### src/rtl/vga_axil_pkg.sv
// +----------------------------------------------------------------------+
// | vga_axil_pkg                                                          |
// | Shared AXI4-Lite types and the VGA register map definitions.          |
// | Rev 1.0                                                               |
// +----------------------------------------------------------------------+
`default_nettype none

package vga_axil_pkg;

  localparam int AXIL_ADDR_W = 32;
  localparam int AXIL_DATA_W = 32;
  localparam int AXIL_STRB_W = AXIL_DATA_W / 8;

  typedef logic [AXIL_ADDR_W-1:0] axil_addr_t;
  typedef logic [AXIL_DATA_W-1:0] axil_data_t;
  typedef logic [AXIL_STRB_W-1:0] axil_strb_t;

  typedef enum logic [1:0] {
    AXIL_RESP_OKAY   = 2'b00,
    AXIL_RESP_EXOKAY = 2'b01,
    AXIL_RESP_SLVERR = 2'b10,
    AXIL_RESP_DECERR = 2'b11
  } axil_resp_e;

  // Byte offsets; decode uses bits [3:2] only.
  localparam logic [3:0] CTRL_OFS      = 4'h0;
  localparam logic [3:0] BG_OFS        = 4'h4;
  localparam logic [3:0] FRAME_CNT_OFS = 4'h8;
  localparam logic [3:0] IRQ_OFS       = 4'hC;

  localparam int CTRL_EN_BIT       = 0;
  localparam int CTRL_TEST_PAT_BIT = 1;
  localparam int CTRL_IRQ_EN_BIT   = 2;

  function automatic axil_data_t apply_wstrb(input axil_data_t old_val,
                                             input axil_data_t new_val,
                                             input axil_strb_t strb);
    axil_data_t merged;
    merged = old_val;
    for (int b = 0; b < AXIL_STRB_W; b++) begin
      if (strb[b]) merged[b*8 +: 8] = new_val[b*8 +: 8];
    end
    return merged;
  endfunction

endpackage

`default_nettype wire

### src/rtl/vga_axil_regs.sv
// +----------------------------------------------------------------------+
// | vga_axil_regs                                                         |
// | AXI4-Lite slave exposing VGA control/status registers.                |
// | Rev 1.0                                                               |
// +----------------------------------------------------------------------+
`default_nettype none

module vga_axil_regs
  import vga_axil_pkg::*;
(
  input  logic                   clk,
  input  logic                   rst,
  input  logic [AXIL_ADDR_W-1:0] i_awaddr,
  input  logic                   i_awvalid,
  output logic                   o_awready,
  input  logic [AXIL_DATA_W-1:0] i_wdata,
  input  logic [AXIL_STRB_W-1:0] i_wstrb,
  input  logic                   i_wvalid,
  output logic                   o_wready,
  output logic [1:0]             o_bresp,
  output logic                   o_bvalid,
  input  logic                   i_bready,
  input  logic [AXIL_ADDR_W-1:0] i_araddr,
  input  logic                   i_arvalid,
  output logic                   o_arready,
  output logic [AXIL_DATA_W-1:0] o_rdata,
  output logic [1:0]             o_rresp,
  output logic                   o_rvalid,
  input  logic                   i_rready,
  input  logic                   i_frame_done,
  output logic                   o_ctrl_en,
  output logic                   o_ctrl_test_pat,
  output logic [11:0]            o_bg_color,
  output logic                   o_irq
);

  logic       r_aw_held, r_w_held, r_bvalid, r_rvalid;
  axil_addr_t r_awaddr;
  axil_data_t r_wdata, r_rdata, r_frame_cnt;
  axil_strb_t r_wstrb;
  axil_resp_e r_bresp, r_rresp;
  logic [2:0] r_ctrl;
  logic [11:0] r_bg;
  logic       r_irq;

  logic       w_awready, w_wready, w_arready, w_commit;
  logic       w_wr_addr_ok, w_wr_ok, w_rd_addr_ok;
  logic [1:0] w_wr_sel;
  axil_data_t w_ctrl_new, w_bg_new, w_rd_data;
  logic       w_irq_clr;
  logic       w_unused;

  assign w_awready = !r_aw_held && !r_bvalid;
  assign w_wready  = !r_w_held && !r_bvalid;
  assign w_arready = !r_rvalid;
  assign w_commit  = r_aw_held && r_w_held && !r_bvalid;

  assign w_wr_addr_ok = (r_awaddr[AXIL_ADDR_W-1:4] == '0);
  assign w_wr_sel     = r_awaddr[3:2];
  // FRAME_CNT is read-only, so a write there is rejected like a bad address.
  assign w_wr_ok      = w_wr_addr_ok && (w_wr_sel != FRAME_CNT_OFS[3:2]);
  assign w_rd_addr_ok = (i_araddr[AXIL_ADDR_W-1:4] == '0);

  assign w_ctrl_new = apply_wstrb({29'd0, r_ctrl}, r_wdata, r_wstrb);
  assign w_bg_new   = apply_wstrb({20'd0, r_bg}, r_wdata, r_wstrb);
  assign w_irq_clr  = w_commit && w_wr_ok && (w_wr_sel == IRQ_OFS[3:2])
                      && r_wstrb[0] && r_wdata[0];

  always_comb begin
    w_rd_data = '0;
    if (w_rd_addr_ok) begin
      case (i_araddr[3:2])
        CTRL_OFS[3:2]:      w_rd_data = {29'd0, r_ctrl};
        BG_OFS[3:2]:        w_rd_data = {20'd0, r_bg};
        FRAME_CNT_OFS[3:2]: w_rd_data = r_frame_cnt;
        default:            w_rd_data = {31'd0, r_irq};
      endcase
    end
  end

  always_ff @(posedge clk) begin
    if (rst) begin
      r_aw_held   <= 1'b0;
      r_w_held    <= 1'b0;
      r_awaddr    <= '0;
      r_wdata     <= '0;
      r_wstrb     <= '0;
      r_bvalid    <= 1'b0;
      r_bresp     <= AXIL_RESP_OKAY;
      r_rvalid    <= 1'b0;
      r_rdata     <= '0;
      r_rresp     <= AXIL_RESP_OKAY;
      r_ctrl      <= '0;
      r_bg        <= '0;
      r_frame_cnt <= '0;
      r_irq       <= 1'b0;
    end else begin
      if (i_awvalid && w_awready) begin
        r_aw_held <= 1'b1;
        r_awaddr  <= i_awaddr;
      end
      if (i_wvalid && w_wready) begin
        r_w_held <= 1'b1;
        r_wdata  <= i_wdata;
        r_wstrb  <= i_wstrb;
      end

      if (w_commit) begin
        r_aw_held <= 1'b0;
        r_w_held  <= 1'b0;
        r_bvalid  <= 1'b1;
        r_bresp   <= w_wr_ok ? AXIL_RESP_OKAY : AXIL_RESP_SLVERR;
        if (w_wr_ok && w_wr_sel == CTRL_OFS[3:2]) r_ctrl <= w_ctrl_new[2:0];
        if (w_wr_ok && w_wr_sel == BG_OFS[3:2])   r_bg   <= w_bg_new[11:0];
      end else if (r_bvalid && i_bready) begin
        r_bvalid <= 1'b0;
      end

      if (i_frame_done) r_frame_cnt <= r_frame_cnt + 1'b1;

      // A new frame event takes priority over a concurrent W1C.
      if (i_frame_done)   r_irq <= 1'b1;
      else if (w_irq_clr) r_irq <= 1'b0;

      if (i_arvalid && w_arready) begin
        r_rvalid <= 1'b1;
        r_rdata  <= w_rd_data;
        r_rresp  <= w_rd_addr_ok ? AXIL_RESP_OKAY : AXIL_RESP_SLVERR;
      end else if (r_rvalid && i_rready) begin
        r_rvalid <= 1'b0;
      end
    end
  end

  assign o_awready       = w_awready;
  assign o_wready        = w_wready;
  assign o_arready       = w_arready;
  assign o_bvalid        = r_bvalid;
  assign o_bresp         = r_bresp;
  assign o_rvalid        = r_rvalid;
  assign o_rdata         = r_rdata;
  assign o_rresp         = r_rresp;
  assign o_ctrl_en       = r_ctrl[CTRL_EN_BIT];
  assign o_ctrl_test_pat = r_ctrl[CTRL_TEST_PAT_BIT];
  assign o_bg_color      = r_bg;
  assign o_irq           = r_irq && r_ctrl[CTRL_IRQ_EN_BIT];

  assign w_unused = ^{i_araddr[1:0], r_awaddr[1:0], w_ctrl_new[31:3], w_bg_new[31:12]};

endmodule

`default_nettype wire
### config.mk
export PLATFORM = asap7
export DESIGN_NAME = vga_axil_regs
export DESIGN_NICKNAME = d
export VERILOG_FILES = /design/src/rtl/vga_axil_pkg.sv /design/src/rtl/vga_axil_regs.sv
export SDC_FILE = /design/constraint.sdc
export NUM_CORES = 1
export LEC_CHECK = 0
export BUFFER_PORTS_ARGS = -buffer_cell BUFx2_ASAP7_75t_R
export CORE_UTILIZATION = 45
export CORNER = TC
export CTS_CLUSTER_SIZE = 24
export DETAILED_ROUTE_END_ITERATION = 6
export PLACE_DENSITY = 0.77
export SLEW_MARGIN = 25
export SYNTH_ARGS = -nofsm -noshare
export SYNTH_HDL_FRONTEND = slang
export SYNTH_SLANG_ARGS = --single-unit
### constraint.sdc
# times in ps, capacitances in fF
create_clock -name clk -period 736 [get_ports clk]
set_input_delay 0 -clock clk [delete_from_list [all_inputs] [get_ports clk]]
set_output_delay 0 -clock clk [all_outputs]
set_load 1 [all_outputs]
==> metrics.yaml, run 1 <==
status:
  status: "finished clean"
floorplan:
  rows: 50
  initial_core_util_pct: 45.9
  ioPinCount: 164
  die_y_um: 15.7
  core_area_um2: 184
  die_w_um: 15.7
  die_area_um2: 247
routing:
  drt_wl_total_mm: 2.04
  routedWlPerCell_um: 1.92
  drcViolationCount: 0
  num_vias: 7081
  first_iter_violations: 129
  dr.pass1.iters: 4
  vias_per_cell: 6.66
  ant_nets: 0
critical_path:
  crit_required_ps: 814
  reg2reg_slack_ps: 359
  path_class: "flop to flop"
  cp_max_fo: 36
  critPathArrivalTime_ps: 455
  rr_worst_depth: 6
  start_kind: "flop"
  worstSetupEndpointType: "flop"
  r2r-start: "r_aw_held"
  reg2reg_to: "r_awaddr[22]"
  crit_path_start: "r_aw_held"
synthesis:
  yosysSeqAreaShare_pct: 44.8
  yosysWarningCount: 1
  synth_async_sr_flop_share_pct: 0
  yosysUniqueCellTypes: 28
  netlist_top_cells_area: "DFFHQNx1 45%, OA211x2 6.6%, OAI22x1 5.5%, AND2x2 4.9%, NAND2x1 4.7%"
  syn-cell-area_um2: 84.6
  synth_cells: 628
  synth_top_area_cell: "DFFHQNx1"
  post_synth.cell_area_avg_um2: 0.135
  synth-seq-cells: 130
  ys.flop_type: "DFFHQNx1"
  synth_top_area_share_pct: 44.8
sta:
  hold_violations: 0
  tightest_slew_ps: 204
  rsz0062_at_grt: "no"
  finalMaxSlewViolations: 0
  relSlewSlack_pct: 36.4
  fin_setup_tns_ps: 0
  fin_skew_ps: 5.52
  setup_viol: 0
  finalCritPeriodShare_pct: 51.2
  fmax_mhz: 2650
  period_needed_ps: 377
placed_design:
  numPortBuffers: 135
  place_congestion: 0.546
  dp.final_hpwl_mm: 1.21
power:
  p_leak_uw: 0.108
  totalPowerFinal_uw: 531
  ir_drop_v: 0.00172
  power_density_mw_per_mm2: 4590
min_path:
  hold_class: "primary input to flop"
  worstHoldStart: "i_arvalid"
  hold_depth: 4
  whs_endpoint: "o_rdata[3]"
final_layout:
  antennaDiodeCount: 0
  drive_gt1_share_pct: 53.7
  final_common_cell: "BUFx2"
  mostFrequentLayoutCells: "342 x BUFx2, 130 x DFFHQNx1, 75 x INVx1"
  nets: 1059
  synthToLayoutAreaGrowth_pct: 36.7
global_route:
  grt_max_degree: 58
  grt_usage_pct: 9.42
  gr-total-overflow: 0
  grt_pass1_vias: 6622
  grt_pass1_wl_mm: 3.01
clocking:
  cts_resized: 0
  numCtsBuffers: 17
  root_buffer: "BUFx4"
  clkSinkCount: 130
  cts_max_level: 4
  clock_latency_ps: 85
  cts_tree: "built"
  hold_buffers: 172
  cts.clk_slew.worst_paths_ps: 16
  cts.path.max_buffers: 2
  post-cts-setup-buffers: 0
job:
  maxCapViolations: 0
-- metrics by stage --
step / hold slack [ps] / std cells / utilization (%) / instance area (µm²) / worst slack (ps)
2_1_floorplan: 16.4 / 629 / - / 84.6 / 435
3_3_place_gp: 33.3 / 822 / 51.1 / 94.2 / 366
3_5_place_dp: 34.8 / 822 / 51.1 / 94.2 / 363
4_1_cts: -3.32 / 1026 / 61.0 / 113 / 362
5_1_grt: 0.556 / 1064 / 62.7 / 116 / 349
6_report: 4.22 / 1064 / 62.7 / 116 / 359
-- cell type report --
type                       instances  area [µm²]
fill                             821        68.8
multi-input combinational        377        40.0
sequential                       130        37.9
timing repair buffer             347        25.6
clock buffer                      21        4.52
inverter                          76        3.34
tap                              100        2.92
clock inverter                    11        1.28
tie                                2      0.0875
-- registers in the layout (all words and copies together), names as in the netlist --
register and cells:
o_rdata 32, r_frame_cnt 32, r_awaddr 30, o_bg_color 12
r_wdata 12, r_ctrl 3, r_wstrb 2, o_bresp 1
o_bvalid 1, o_rresp 1, o_rvalid 1, r_aw_held 1
r_irq 1, r_w_held 1
-- where the power goes --
group | switching [µW] | internal (µW) | total, µW
registers | 6.66 | 221 | 228
clock network | 96.5 | 137 | 234
logic | 29.9 | 39.3 | 69.2
total | 133 | 398 | 531
-- logic make-up (layout without fill, tap and decap cells) --
kind of cell | Yosys count | after routing | synth area share, %
xor+xnor | 21 | 21 | 3.98
simple gates | 211 | 211 | 23.2
flops | 130 | 130 | 44.8
compound gates | 145 | 145 | 20.1
other cells | 1 | 2 | 0.0517
buf+inv | 120 | 455 | 7.88
-- how the worst max path moves through the flow --
stage                 endpoint  slack (ps)  cells after the start
2_1_floorplan  r_frame_cnt[14]         435                      6
3_3_place_gp        o_rdata[3]         366                      5
3_5_place_dp       o_rdata[11]         363                      5
4_1_cts            o_rdata[11]         362                      5
5_1_grt           r_awaddr[18]         349                      6
6_report          r_awaddr[22]         359                      6
-- synth_stat cells, types with 19 or more instances --
cell type and n:
OA211x2 48, NAND2x1 45, OAI22x1 32, INVx1 76
AO21x1 31, BUFx2 37, AND2x2 47, OR4x1 24
OR3x1 19, AND3x1 26, DFFHQNx1 130
-- worst max-delay path, cell delays in order, from the launching register on --
cell,delay [ps]
DFFHQNx1,68
AND2x2,34
NAND2x1,89
BUFx3,84
NAND2x1,20
OA211x2,40
BUFx2,21
-- metal layers --
| metal | vias to the layer above | global-route usage, % | routed length [µm] |
|---|---|---|---|
| M3 | 431 | 20.6 | 1080 |
| M1 | 2807 | - | - |
| M7 | - | 0 | 0 |
| M2 | 3726 | 17.6 | 664 |
| M4 | 117 | 3.27 | 166 |
| M5 | 0 | 4.22 | 128 |
| M6 | 0 | 0 | 0 |
Note: power is estimated with default switching activity, not from simulation.
==> inputs of run 2 (changes only) <==
PLACE_DENSITY = 0.8   (was 0.77)
clock period = 340 ps   (was 736 ps; I/O delays follow)
==> metrics.yaml, run 2 (synthesis gave the netlist of run 1 again) <==
clocking:
  cts_resized: 0
  post-cts-setup-buffers: 0
  hold_buffers: 175
  clkSinkCount: 130
  cts_tree: "built"
  clock_latency_ps: 84
  numCtsBuffers: 17
  cts_max_level: 4
  root_buffer: "BUFx4"
  cts.clk_slew.worst_paths_ps: 16
  cts.path.max_buffers: 2
routing:
  vias_per_cell: 6.58
  dr.pass1.iters: 4
  first_iter_violations: 236
  drcViolationCount: 0
  routedWlPerCell_um: 1.88
  num_vias: 7033
  ant_nets: 0
  drt_wl_total_mm: 2.01
final_layout:
  nets: 1064
  antennaDiodeCount: 0
  mostFrequentLayoutCells: "335 x BUFx2, 130 x DFFHQNx1, 75 x INVx1"
  drive_gt1_share_pct: 54.0
  synthToLayoutAreaGrowth_pct: 38.7
  final_common_cell: "BUFx2"
sta:
  rsz0062_at_grt: "no"
  hold_violations: 0
  tightest_slew_ps: 132
  finalCritPeriodShare_pct: 95.4
  whs_ps: 3.76
  setup_viol: 0
  fmax_mhz: 3080
  fin_setup_tns_ps: 0
  relSlewSlack_pct: 58.8
  finalMaxSlewViolations: 0
  fin_skew_ps: 6.05
  period_needed_ps: 325
critical_path:
  worstSetupEndpointType: "flop"
  r2r-start: "o_rvalid"
  path_class: "flop to flop"
  crit_required_ps: 408
  start_kind: "flop"
  crit_path_start: "o_rvalid"
  cp_max_fo: 21
  critPathArrivalTime_ps: 392
floorplan:
  die_area_um2: 247
  core_area_um2: 184
  die_y_um: 15.7
  ioPinCount: 164
  rows: 50
  die_w_um: 15.7
  initial_core_util_pct: 45.9
power:
  p_sw_share_pct: 21.8
  power_density_mw_per_mm2: 10600
  combPwrFrac_pct: 12.2
  p_leak_uw: 0.112
  power.share.clock_pct: 48.3
  ir_drop_v: 0.00474
  power.switching_uw: 272
  intPower_uw: 975
  p_seq_share_pct: 39.5
global_route:
  grt_pass1_vias: 6666
  gr-total-overflow: 0
  grt_max_degree: 60
  grt_pass1_wl_mm: 3.08
  grt_usage_pct: 9.64
min_path:
  hold_class: "primary input to flop"
  worstHoldStart: "i_awaddr[29]"
placed_design:
  numPortBuffers: 135
  place_congestion: 0.551
  dp.final_hpwl_mm: 1.15
job:
  maxCapViolations: 0
status:
  status: "finished clean"
==> run 2: cell types whose count changed in the layout (fill, tap and decap cells not counted) <==
cell	before	now
INVx5	5	2
BUFx3	2	13
BUFx24	2	5
BUFx6f	4	5
BUFx10	17	20
CKINVDCx5p33	1	0
INVx6	2	0
BUFx2	342	335
==> run 2: worst paths after layout <==
path,endpoint,slack (ps),cells past startpoint
max,o_rdata[11],15,6
min,r_awaddr[29],4,5
max reg2reg,o_rdata[11],15,6
min reg2reg,r_frame_cnt[9],62,1
==> run 2: worst max-delay path, stage by stage (launching register included) <==
cell and delay, ps:
DFFHQNx1 71, NAND2x1 15, OR4x1 40, OR4x1 40, BUFx3 36, NOR2x1 57, AO21x1 31
==> run 2: routing by layer <==
metal,global-route usage (%),vias up,wire length (µm)
M3,20.3,457,1030
M7,0,-,0
M1,-,2817,-
M5,3.83,0,118
M2,19.3,3649,674
M6,0,0,0
M4,3.50,110,193
==> run 2: cell type report <==
cell class | instances | area (µm²)
clock buffer | 27 | 6.44
clock inverter | 5 | 0.423
fill | 829 | 67.1
inverter | 76 | 3.34
multi-input combinational | 377 | 40.0
sequential | 130 | 37.9
tap | 100 | 2.92
tie | 2 | 0.0875
timing repair buffer | 352 | 26.2
==> run 2: stage by stage <==
step                cells  total power, µW  area, µm²  setup WS, ps  utilization, %
floorplan             629              581       84.6          38.9               -
global placement      838              605       95.9          35.8            52.0
finish               1069             1250        117          15.5            63.6
detailed placement    838              606       95.9          31.2            52.0
CTS                  1045             1240        116          30.5            62.6
global route         1069             1270        117          10.7            63.6
==> run 2: power groups by stage <==
| stage | clock network, µW | registers [µW] | logic (µW) |
|---|---|---|---|
| 2_1_floorplan | 0 | 504 | 77.5 |
| 3_3_place_gp | 0 | 505 | 100 |
| 3_5_place_dp | 0 | 505 | 101 |
| 4_1_cts | 604 | 492 | 140 |
| 5_1_grt | 622 | 493 | 157 |
| 6_report | 603 | 493 | 152 |
==> inputs of run 3 (changes only) <==
BUFFER_PORTS_ARGS = default   (was -buffer_cell BUFx2_ASAP7_75t_R)
CTS_CLUSTER_DIAMETER = 30   (was default)
DONT_BUFFER_PORTS = 1   (was default)
PLACE_DENSITY = 0.71   (was 0.8)
==> metrics.yaml, run 3 (synthesis gave the netlist of run 1 again) <==
sta:
  period_needed_ps: 314
  fin_skew_ps: 6.62
  tightest_slew_ps: 138
  fmax_mhz: 3190
  relSlewSlack_pct: 56.8
  fin_setup_tns_ps: 0
  finalMaxSlewViolations: 0
  whs_ps: 2.47
  rsz0062_at_grt: "no"
  hold_violations: 0
  finalCritPeriodShare_pct: 92.2
  setup_viol: 0
final_layout:
  synthToLayoutAreaGrowth_pct: 31.4
  antennaDiodeCount: 0
  nets: 994
  mostFrequentLayoutCells: "264 x BUFx2, 130 x DFFHQNx1, 75 x INVx1"
  drive_gt1_share_pct: 50.3
  final_common_cell: "BUFx2"
  fin_area_um2: 111
status:
  status: "finished clean"
power:
  intPower_uw: 861
  p_leak_uw: 0.103
  power.switching_uw: 289
  power_density_mw_per_mm2: 10300
  combPwrFrac_pct: 13.4
  ir_drop_v: 0.00504
  p_seq_share_pct: 42.8
  p_sw_share_pct: 25.1
  power.share.clock_pct: 43.9
placed_design:
  place_congestion: 0.557
  dpl_cell_area_um2: 86.1
  dp.final_hpwl_mm: 1.14
  numPortBuffers: 0
clocking:
  root_buffer: "BUFx4"
  clock_latency_ps: 85
  numCtsBuffers: 17
  cts_max_level: 4
  cts_resized: 0
  cts.clk_slew.worst_paths_ps: 15
  cts.path.max_buffers: 2
  clkSinkCount: 130
  cts_tree: "built"
routing:
  drcViolationCount: 0
  num_vias: 6778
  first_iter_violations: 145
  drt_wl_total_mm: 1.96
  routedWlPerCell_um: 1.96
  vias_per_cell: 6.79
  ant_nets: 0
  dr.pass1.iters: 4
critical_path:
  cp_max_fo: 21
  crit_path_start: "o_rvalid"
  start_kind: "flop"
  critical-path-max-stage-delay_ps: 75
  path_common_cell: "OR4x1"
  slowest_stage: "DFFHQNx1"
  cp_cell_sequence: "NAND2x1, OR4x1, OR4x1, BUFx3, NOR2x1, AO21x1"
  path_class: "flop to flop"
  worstSetupEndpointType: "flop"
  crit_required_ps: 408
  critPathArrivalTime_ps: 382
  r2r-start: "o_rvalid"
  rr_worst_depth: 6
  reg2reg_slack_ps: 26
floorplan:
  initial_core_util_pct: 45.9
  ioPinCount: 164
  core_area_um2: 184
  die_area_um2: 247
  die_y_um: 15.7
  die_w_um: 15.7
  rows: 50
global_route:
  grt_pass1_vias: 5917
  gr-total-overflow: 0
  grt_pass1_wl_mm: 2.75
  grt_usage_pct: 8.54
  grt_max_degree: 72
job:
  maxCapViolations: 0
min_path:
  hold_class: "primary input to flop"
  hold_depth: 4
  worstHoldStart: "i_araddr[3]"
[run 3: final timing paths]
kind	endpoint
max	o_rdata[5]
min	o_rdata[4]
min reg2reg	r_frame_cnt[9]
max reg2reg	o_rdata[5]
[run 3: per-layer routing]
layer | vias to the layer above | wire [µm] | share of wire (%) | track usage [%]
M1 | 2676 | - | - | -
M2 | 3574 | 681 | 35 | 17.4
M3 | 395 | 1010 | 51 | 17.2
M6 | 0 | 0 | 0 | 0
M7 | - | 0 | 0 | 0
M4 | 133 | 167 | 8.5 | 3.94
M5 | 0 | 100 | 5.1 | 3.08
[run 3: area by class of cell]
class	instances	area (µm²)
Tie cell	2	0.0875
Multi-Input combinational cell	377	40.0
Clock buffer	20	4.45
Tap cell	100	2.92
Clock inverter	11	1.30
Fill cell	810	73.3
Sequential cell	130	37.9
Timing Repair Buffer	282	21.2
Inverter	76	3.34
[run 3: through the flow]
stage | util, % | total power (µW) | setup slack, ps | std cells
after floorplan | - | 581 | 38.9 | 629
after global routing | 60.3 | 1170 | 16.6 | 998
after detailed placement | 46.7 | 586 | 28.4 | 703
final | 60.3 | 1150 | 26.4 | 998
after CTS | 55.7 | 1120 | 28.7 | 884
after global placement | 46.7 | 584 | 32.3 | 703
[run 3: what timing repair did]
item | 4_1_cts | 5_1_grt
hold buffers | 150 | 114
endpoints found under the hold margin | 107 | 38
setup buffers | 0 | 0
[run 3: power groups by stage]
stage | Clock [µW] | Combinational (µW) | Sequential, µW
2_1_floorplan | 0 | 77.5 | 504
3_3_place_gp | 0 | 79.4 | 505
3_5_place_dp | 0 | 80.6 | 505
4_1_cts | 505 | 119 | 491
5_1_grt | 521 | 159 | 492
6_report | 505 | 154 | 492
[run 3: worst max-delay path, delay by kind of cell, from the launching register on]
kind | cells | cell delay [ps]
buf+inv | 1 | 43
simple gates | 4 | 146
flops | 1 | 75
compound gates | 1 | 30
